### src/rtl/fwd_hazard_ctrl_pkg.sv
// ---------------------------------------------------------------------------
// fwd_hazard_ctrl_pkg
// Shared definitions for the EX-stage forwarding / hazard controller.
//   sel_e        : operand-mux select codes (regfile, EX/MEM, MEM/WB, imm)
//   TAG_FLAG_W   : number of flag bits in a pipeline tag {valid,reg_write,mem_read}
//   TAG_DST_LSB  : bit offset of the destination index inside a tag
//   tagWidth()   : full tag width for a given register-index width
// Tag layout (MSB..LSB): valid | reg_write | mem_read | dst[REG_W-1:0]
// ---------------------------------------------------------------------------
package fwd_hazard_ctrl_pkg;

  typedef enum logic [1:0] {
    SEL_REGFILE = 2'b00,
    SEL_EXMEM   = 2'b01,
    SEL_MEMWB   = 2'b10,
    SEL_IMM     = 2'b11
  } sel_e;

  localparam int TAG_FLAG_W  = 3;
  localparam int TAG_DST_LSB = 0;

  function automatic int tagWidth(input int regW);
    return regW + TAG_FLAG_W;
  endfunction

endpackage

### src/rtl/fwd_tag_stage.sv
// ---------------------------------------------------------------------------
// fwd_tag_stage
// One pipeline tag register (used for the EX, MEM and WB tag stages).
// An all-zero tag is a bubble: its valid bit is clear, so it never matches.
// Ports:
//   clk       in   1   rising-edge clock
//   reset     in   1   synchronous, active-high; clears the tag
//   i_bubble  in   1   load a bubble instead of i_tag
//   i_tag     in   W   tag from the previous stage
//   o_tag     out  W   registered tag
// ---------------------------------------------------------------------------
module fwd_tag_stage
  import fwd_hazard_ctrl_pkg::*;
#(
  parameter int W = tagWidth(5)
) (
  input  logic         clk,
  input  logic         reset,
  input  logic         i_bubble,
  input  logic [W-1:0] i_tag,
  output logic [W-1:0] o_tag
);

  logic [W-1:0] r_tag;

  // Tag register: reset and bubble both load an invalid (all-zero) tag.
  always_ff @(posedge clk) begin
    if (reset) begin
      r_tag <= '0;
    end else if (i_bubble) begin
      r_tag <= '0;
    end else begin
      r_tag <= i_tag;
    end
  end

  assign o_tag = r_tag;

endmodule

### src/rtl/fwd_hazard_ctrl.sv
// ---------------------------------------------------------------------------
// fwd_hazard_ctrl
// Forwarding / hazard control for the EX-stage 4:1 operand muxes. Tracks the
// destination tags of in-flight instructions (EX, MEM, WB), produces
// registered operand selects aligned with the instruction entering EX, and
// raises a combinational stall on a load-use hazard. A taken-branch flush
// squashes the ID instruction into a bubble and overrides any stall.
//
// Optional feature macro: STALL_COUNT_EN
//   defined   -> stall_count port present; saturating count of stall cycles
//   undefined -> stall_count port and counter absent
//
// Ports:
//   clk           in   1      rising-edge clock
//   reset         in   1      synchronous, active-high
//   id_valid      in   1      ID holds a real instruction
//   id_rs         in   REG_W  source A index
//   id_rt         in   REG_W  source B index
//   id_dst        in   REG_W  destination index
//   id_reg_write  in   1      instruction writes id_dst
//   id_mem_read   in   1      instruction is a load
//   id_use_imm    in   1      operand B is the immediate
//   flush         in   1      squash the ID instruction
//   stall         out  1      hold PC/IF-ID (combinational)
//   sel_a         out  2      EX operand-A select (registered, never 11)
//   sel_b         out  2      EX operand-B select (registered)
//   stall_count   out  CNT_W  stall cycles since reset (STALL_COUNT_EN only)
// ---------------------------------------------------------------------------
module fwd_hazard_ctrl
  import fwd_hazard_ctrl_pkg::*;
#(
  parameter int REG_W = 5,
  parameter int CNT_W = 32
) (
  input  logic             clk,
  input  logic             reset,
  input  logic             id_valid,
  input  logic [REG_W-1:0] id_rs,
  input  logic [REG_W-1:0] id_rt,
  input  logic [REG_W-1:0] id_dst,
  input  logic             id_reg_write,
  input  logic             id_mem_read,
  input  logic             id_use_imm,
  input  logic             flush,
  output logic             stall,
  output logic [1:0]       sel_a,
  output logic [1:0]       sel_b
`ifdef STALL_COUNT_EN
  ,
  output logic [CNT_W-1:0] stall_count
`endif
);

  localparam int TAG_W     = tagWidth(REG_W);
  localparam int MR_BIT    = TAG_DST_LSB + REG_W;
  localparam int RW_BIT    = MR_BIT + 1;
  localparam int VALID_BIT = RW_BIT + 1;

  logic [TAG_W-1:0] w_idTag;
  logic [TAG_W-1:0] w_exT;
  logic [TAG_W-1:0] w_memT;
  logic [TAG_W-1:0] w_wbT;
  logic             w_bubbleEx;
  logic             w_unusedWb;
  sel_e             w_selANext;
  sel_e             w_selBNext;
  sel_e             r_selA;
  sel_e             w_selBReg;
  sel_e             r_selB;

  // A stage supplies register r only if it holds a real, writing instruction;
  // r0 is hard-wired zero and is never forwarded.
  function automatic logic hit(input logic [TAG_W-1:0] t, input logic [REG_W-1:0] r);
    return t[VALID_BIT] & t[RW_BIT] & (t[TAG_DST_LSB +: REG_W] == r) & (r != '0);
  endfunction

  // The youngest producer (EX) wins over MEM; WB is covered by the
  // write-first register file, so it maps to the regfile path.
  function automatic sel_e fwdSel(input logic [TAG_W-1:0] exT,
                                  input logic [TAG_W-1:0] memT,
                                  input logic [REG_W-1:0] r);
    if (hit(exT, r)) begin
      return SEL_EXMEM;
    end else if (hit(memT, r)) begin
      return SEL_MEMWB;
    end
    return SEL_REGFILE;
  endfunction

  assign w_idTag = {id_valid, id_reg_write, id_mem_read, id_dst};

  // A load still in EX has no data yet; operand B only counts when it is
  // a register. A flush removes the consumer, so it suppresses the stall.
  assign stall = id_valid & ~flush & w_exT[MR_BIT] &
                 (hit(w_exT, id_rs) | (hit(w_exT, id_rt) & ~id_use_imm));

  assign w_bubbleEx = flush | stall;

  fwd_tag_stage #(.W(TAG_W)) u_exStage (
    .clk      (clk),
    .reset    (reset),
    .i_bubble (w_bubbleEx),
    .i_tag    (w_idTag),
    .o_tag    (w_exT)
  );

  fwd_tag_stage #(.W(TAG_W)) u_memStage (
    .clk      (clk),
    .reset    (reset),
    .i_bubble (1'b0),
    .i_tag    (w_exT),
    .o_tag    (w_memT)
  );

  fwd_tag_stage #(.W(TAG_W)) u_wbStage (
    .clk      (clk),
    .reset    (reset),
    .i_bubble (1'b0),
    .i_tag    (w_memT),
    .o_tag    (w_wbT)
  );

  // WB is tracked for completeness but never forwarded from.
  assign w_unusedWb = ^w_wbT;

  // Next selects for the instruction about to enter EX. An invalid ID slot
  // behaves as a bubble, but still steers operand B to the immediate.
  always_comb begin
    w_selANext = SEL_REGFILE;
    w_selBReg  = SEL_REGFILE;
    if (id_valid) begin
      w_selANext = fwdSel(w_exT, w_memT, id_rs);
      w_selBReg  = fwdSel(w_exT, w_memT, id_rt);
    end
    w_selBNext = id_use_imm ? SEL_IMM : w_selBReg;
  end

  // Select registers move with the instruction into EX; a bubble gets 00.
  always_ff @(posedge clk) begin
    if (reset) begin
      r_selA <= SEL_REGFILE;
      r_selB <= SEL_REGFILE;
    end else if (w_bubbleEx) begin
      r_selA <= SEL_REGFILE;
      r_selB <= SEL_REGFILE;
    end else begin
      r_selA <= w_selANext;
      r_selB <= w_selBNext;
    end
  end

  assign sel_a = r_selA;
  assign sel_b = r_selB;

`ifdef STALL_COUNT_EN
  logic [CNT_W-1:0] r_stallCount;

  // Saturating stall-cycle counter: holds at all-ones instead of wrapping.
  always_ff @(posedge clk) begin
    if (reset) begin
      r_stallCount <= '0;
    end else if (stall && (r_stallCount != '1)) begin
      r_stallCount <= r_stallCount + 1'b1;
    end
  end

  assign stall_count = r_stallCount;
`else
  logic [CNT_W-1:0] w_unusedCnt;
  assign w_unusedCnt = '0;
`endif

endmodule
### config.mk
export PLATFORM = asap7
export DESIGN_NAME = fwd_hazard_ctrl
export DESIGN_NICKNAME = d
export VERILOG_FILES = /design/src/rtl/fwd_hazard_ctrl_pkg.sv /design/src/rtl/fwd_tag_stage.sv /design/src/rtl/fwd_hazard_ctrl.sv
export SDC_FILE = /design/constraint.sdc
export NUM_CORES = 1
export LEC_CHECK = 0
export ABC_CLOCK_PERIOD_IN_PS = 240
export BUFFER_PORTS_ARGS = -buffer_cell BUFx2_ASAP7_75t_R
export CORE_MARGIN = 1
export CORE_UTILIZATION = 35
export CORNER = TC
export DETAILED_ROUTE_END_ITERATION = 10
export PLACE_DENSITY = 0.57
export SETUP_SLACK_MARGIN = 5.0
export SLEW_MARGIN = 10
export SYNTH_ARGS = -nofsm -noshare
export SYNTH_HDL_FRONTEND = slang
export SYNTH_HIERARCHICAL = 1
export SYNTH_MINIMUM_KEEP_SIZE = 0
export SYNTH_SLANG_ARGS = --single-unit
### constraint.sdc
# times in ps, capacitances in fF
create_clock -name clk -period 240 [get_ports clk]
set_input_delay 24 -clock clk [delete_from_list [all_inputs] [get_ports clk]]
set_output_delay 24 -clock clk [all_outputs]
set_load 2 [all_outputs]
==> results of run 1 <==
power by group through the flow:
stage          logic (mW)  clock network (mW)  registers [mW]
6_report           0.0383              0.0459          0.0963
5_1_grt            0.0402              0.0498          0.0963
3_3_place_gp       0.0359                   0           0.100
4_1_cts            0.0383              0.0466          0.0963
3_5_place_dp       0.0360                   0           0.100
2_1_floorplan      0.0220                   0           0.100
per-stage QoR:
step	setup slack (ps)	hold WS (ps)	instances	instance area, sq um
CTS	-54.6	0.239	210	20.0
detailed placement	-4.87	46.7	196	18.9
floorplan	-10.1	30.0	118	15.0
finish	-55.9	6.77	211	20.1
global placement	-4.55	46.6	196	18.9
global route	-64.2	3.37	211	20.1
path summary, 6_finish.rpt:
kind                                    endpoint  cells after the start                     startpoint
setup reg to reg   u_exStage/o_tag[1]$_SDFF_PP0_                      9  u_exStage/o_tag[2]$_SDFF_PP0_
hold / removal               sel_a[0]$_SDFF_PP0_                      3                          flush
hold reg to reg   u_memStage/o_tag[6]$_SDFF_PP0_                      2  u_exStage/o_tag[6]$_SDFF_PP0_
setup / recovery                           stall                      8  u_exStage/o_tag[2]$_SDFF_PP0_
flip-flops by register name, indices dropped and copies added (netlist names):
signal	cells
sel_a	2
u_exStage/o_tag	8
sel_b	2
u_memStage/o_tag	7
critical path: stages, from the launching register on:
cell and delay [ps]:
DFFHQNx1 57, INVx2 13, XNOR2x2 34, OA211x2 38
AND4x2 19, OAI21x1 14, BUFx3 21, NOR2x1 9
BUFx3 20
metal layers:
| layer | track usage (%) | routed length (um) | up-vias |
|---|---|---|---|
| M2 | 9.97 | 109 | 541 |
| M1 | - | - | 466 |
| M4 | 2.14 | 19 | 12 |
| M5 | 2.06 | 12 | 0 |
| M3 | 10.2 | 134 | 43 |
| M7 | 0 | 0 | - |
| M6 | 0 | 0 | 0 |
final cells by class:
class / count / share of cell area [%]
multi-input cells: 69 / 40.8
flip-flops and latches: 19 / 27.6
repair buffers: 43 / 16.6
inverters: 29 / 6.67
well taps: 46 / 6.67
clock buffers: 4 / 1.45
tie cells: 1 / 0.218
timing repair:
item,4_1_cts,5_1_grt
resized for setup,4,0
setup buffers,3,1
endpoints found under the hold margin,7,1
endpoints found under the setup margin,13,13
hold buffers,7,1
pin swaps,5,5
==> run_results.csv, run 1 <==
group,metric,value,unit
status,status,"finished with violations",
status,failed_checks,"setup timing",
clocking,htreeDepth,1,
critical_path,cp_max_fo,2,
critical_path,critPathLaunchType,"flop",
clocking,cts_tree,"built",
power,clock_power_share,25.4,%
finish,multi_input_area,8.21,sq um
power,switching_share,25.4,%
worst_hold_path,hold_class,"in -> reg",
clocking,cts.path.max_buffers,2,
grt,grt_start_max_net_pins,11,
route,wl_per_cell,1.31,um
route,ant_nets,0,
floorplan,die_width,8.55,um
power,leakagePower,17.0,nW
flow_run,drv_cap,0,
yosys,ys_warn_count,34,
critical_path,end_kind,"primary output",
clocking,path_clk_slew,32,ps
finish,seqCellArea,5.54,sq um
timing,hold_violations,0,
timing,grt_setup_unrepaired,"yes",
grt,grt.total_usage,5.02,%
floorplan,die_y,8.55,um
floorplan,row_count,23,
floorplan,initial_utilization,37.3,%
route,drt_iter0_drc,4,
placed_design,portBuffers,26,
timing,worst_pin_slew,33.5,ps
yosys,synthCells,118,
timing,slew-limit-headroom,89.5,%
finish,mostFrequentLayoutCell,"BUFx2",
timing,skew,3.71,ps
route,vias,1062,
floorplan,core_area,40.2,sq um
timing,fin_ws,-55.9,ps
power,p_int,0.135,mW
floorplan,ios,27,
route,viasPerCell,5.03,
timing,fmax,3380,MHz
power,pwr_density_cell,8980,nW/um^2
timing,period_minus_slack,296,ps
yosys,synthesis.area,15.0,sq um
power,power,0.181,mW
clocking,clockRootBuffer,"BUFx2",
route,drc,0,
finish,fillerInstances,225,
power,switchingPower,0.0459,mW
finish,drive_gt1_share,59.4,%
floorplan,die_area,73.1,sq um
timing,slew_violations,0,
grt,grt_pass1_vias,1072,
clocking,cts_inserted_buffers,3,
power,irDropWorstVdd,0.00256,V
finish,finalNetCount,188,
timing,min_period_over_period,123,%
grt,overflow,0,
clocking,clkSinkCount,19,
placed_design,place.detailed.hpwl,238,um
yosys,syn_avg_cell_area,0.127,sq um
route,wl,276,um
placed_design,routabilityCongestion,0.480,
critical_path,crit_arrival,272,ps
power,power_frac_seq,53.3,%
critical_path,setup.worst_path.class,"reg -> out",
finish,n_antenna_cell,0,
yosys,syn-num-nets,140,
finish,layout_common_cells,"BUFx2, INVx1, AND2x2",
critical_path,r2r_slack,-21,ps
route,drt_pass1_iterations,2,
clocking,insertion_delay,46,ps
timing,fin_setup_tns,-254,ps
timing,setup_viol,12,
grt,grt_pass1_wl,467,um
finish,final_util,50.0,%
finish,areaGrowthSynthToFinish,33.9,%
critical_path,critPathRequiredTime,216,ps
power,combPwrFrac,21.2,%
Power figures use the tool's default switching activity.
==> run 2: changes to the inputs <==
--- a/config.mk
+++ b/config.mk
@@ -5,13 +5,14 @@
 export SDC_FILE = /design/constraint.sdc
 export NUM_CORES = 1
 export LEC_CHECK = 0
-export ABC_CLOCK_PERIOD_IN_PS = 240
+export ABC_CLOCK_PERIOD_IN_PS = 370
 export BUFFER_PORTS_ARGS = -buffer_cell BUFx2_ASAP7_75t_R
 export CORE_MARGIN = 1
-export CORE_UTILIZATION = 35
+export CORE_UTILIZATION = 50
 export CORNER = TC
+export CTS_CLUSTER_SIZE = 20
 export DETAILED_ROUTE_END_ITERATION = 10
-export PLACE_DENSITY = 0.57
+export PLACE_DENSITY = 0.73
 export SETUP_SLACK_MARGIN = 5.0
 export SLEW_MARGIN = 10
 export SYNTH_ARGS = -nofsm -noshare
==> constraint.sdc (replaced) <==
# times in ps, capacitances in fF
create_clock -name clk -period 370 [get_ports clk]
set_input_delay 37 -clock clk [delete_from_list [all_inputs] [get_ports clk]]
set_output_delay 37 -clock clk [all_outputs]
set_load 2 [all_outputs]
==> run 2 against run 1 <==
Effect of this change: the flow now finishes without violations; sequential power shrank 35%; routed wire length fell by 8.7%; design area shrank 8.0%; sequential share of layout area is 2.4 points higher; register-to-register slack improved by 110 ps; worst hold slack worse by 2.7 ps; die area is 23% lower; first-iteration DRC count increased to 3.8 times the previous value; final cell count shrank 11%; total power shrank 32%; clock skew rose by 0.98 ps; critical path depth down 1.
==> run_results.csv, run 2 (synthesis results as in run 1) <==
group,metric,value,unit
timing,hold_violations,0,
timing,min_period_over_period,87.1,%
status,status,"completed",
flow_run,drv_cap,0,
critical_path,crit_slowest_cell,"DFFHQNx1",
route,vias,1034,
timing,slew_violations,0,
finish,finalNetCount,171,
route,wl_per_cell,1.34,um
timing,slew-limit-headroom,86.4,%
route,drt_iter0_drc,15,
timing,whs,4.09,ps
timing,setup_viol,0,
route,drt_pass1_iterations,4,
finish,n_antenna_cell,0,
critical_path,setup.worst_path.class,"reg -> out",
critical_path,cpPeakStageDelay,54,ps
critical_path,critPathLaunchType,"flop",
timing,period_minus_slack,322,ps
critical_path,cp_max_fo,5,
timing,worst_pin_slew,43.5,ps
power,power,0.123,mW
critical_path,r2r_cells,8,
worst_hold_path,hold_class,"in -> reg",
timing,fin_setup_tns,0,ps
route,ant_nets,0,
clocking,cts_resized,0,
finish,instances_no_fill,188,
placed_design,routabilityCongestion,0.468,
placed_design,dp.cells,184,
grt,overflow,0,
finish,design_area,18.5,sq um
finish,areaGrowthSynthToFinish,23.2,%
finish,drive_gt1_share,51.4,%
placed_design,portBuffers,26,
placed_design,place_area,18.1,sq um
route,drc,0,
clocking,cts_tree,"built",
critical_path,end_kind,"primary output",
finish,mostFrequentLayoutCell,"BUFx2",
grt,grt_pass1_wl,428,um
clocking,clockRootBuffer,"BUFx2",
finish,largest_reg_flops,8,
clocking,postCtsSetupRepairBufs,0,
clocking,htreeDepth,1,
floorplan,core_area,29.5,sq um
grt,grt_start_max_net_pins,12,
power,leakagePower,14.9,nW
timing,fmax,3100,MHz
critical_path,crit_arrival,285,ps
floorplan,die_y,7.48,um
clocking,path_clk_slew,34,ps
power,pwr_density_cell,6630,nW/um^2
critical_path,crit_chain,"INVx1 -> XNOR2x2 -> OA211x2 -> AND4x2 -> OAI21x1 -> NOR2x1 -> BUFx2",
floorplan,die_area,56.0,sq um
clocking,clkSinkCount,19,
route,wl,252,um
floorplan,ios,27,
clocking,cts.path.max_buffers,2,
timing,grt_setup_unrepaired,"no",
finish,layout_common_cells,"BUFx2, INVx1, AND2x2",
clocking,cts_inserted_buffers,3,
timing,fin_ws,47.9,ps
placed_design,place_ws,95.3,ps
finish,final_util,62.8,%
grt,grt_pass1_vias,1026,
floorplan,row_count,20,
floorplan,die_width,7.48,um
worst_hold_path,holdPathStages,2,
floorplan,initial_utilization,51.0,%
clocking,hold_buffers,0,
route,viasPerCell,5.50,
clocking,insertion_delay,47,ps
grt,grt.total_usage,5.99,%
power,irDropWorstVdd,0.00394,V
timing,skew,4.69,ps
placed_design,place.detailed.hpwl,217,um
critical_path,critPathRequiredTime,333,ps
-- run 2: cell types whose count changed in the layout (fill, tap and decap cells not counted), sizes merged --
cell  previous run  this run
BUF             47        30
-- run 2: layout make-up --
cell class                 count  area (sq um)
sequential                    19          5.54
timing repair buffer          26          1.90
tap                           40          1.17
tie                            1        0.0437
fill                         165          10.9
clock buffer                   4         0.423
multi-input combinational     69          8.15
inverter                      29          1.28
-- run 2: worst max-delay path: cells and delay by family, from the launching register on --
kind / cells / cell delay (ps)
buffers and inverters: 2 / 48
XOR/XNOR: 1 / 40
AND/OR/NAND/NOR: 2 / 36
AO/OA/AOI/OAI: 2 / 61
flip-flops: 1 / 54
-- run 2: routing by layer --
metal	vias to the layer above	GRT usage [%]	wire (um)
M7	-	0	0
M6	0	0	0
M5	0	2.74	12
M4	17	2.25	24
M3	70	12.4	122
M2	515	11.9	93
M1	432	-	-
-- run 2: where the power goes --
group	total (mW)	internal, mW	leakage [nW]	switching (mW)
Sequential	0.0623	0.0619	4.22	0.000422
Combinational	0.0218	0.0120	10.2	0.00978
Clock	0.0385	0.0197	0.512	0.0188
Total	0.123	0.0936	14.9	0.0290
-- run 2: path summary, 6_finish.rpt --
path / start / end / slack (ps)
setup / recovery: u_exStage/o_tag[2]$_SDFF_PP0_ / stall / 48
hold / removal: id_dst[3] / u_exStage/o_tag[3]$_SDFF_PP0_ / 4
setup reg to reg: u_exStage/o_tag[2]$_SDFF_PP0_ / u_exStage/o_tag[0]$_SDFF_PP0_ / 92
hold reg to reg: u_exStage/o_tag[6]$_SDFF_PP0_ / u_memStage/o_tag[6]$_SDFF_PP0_ / 66
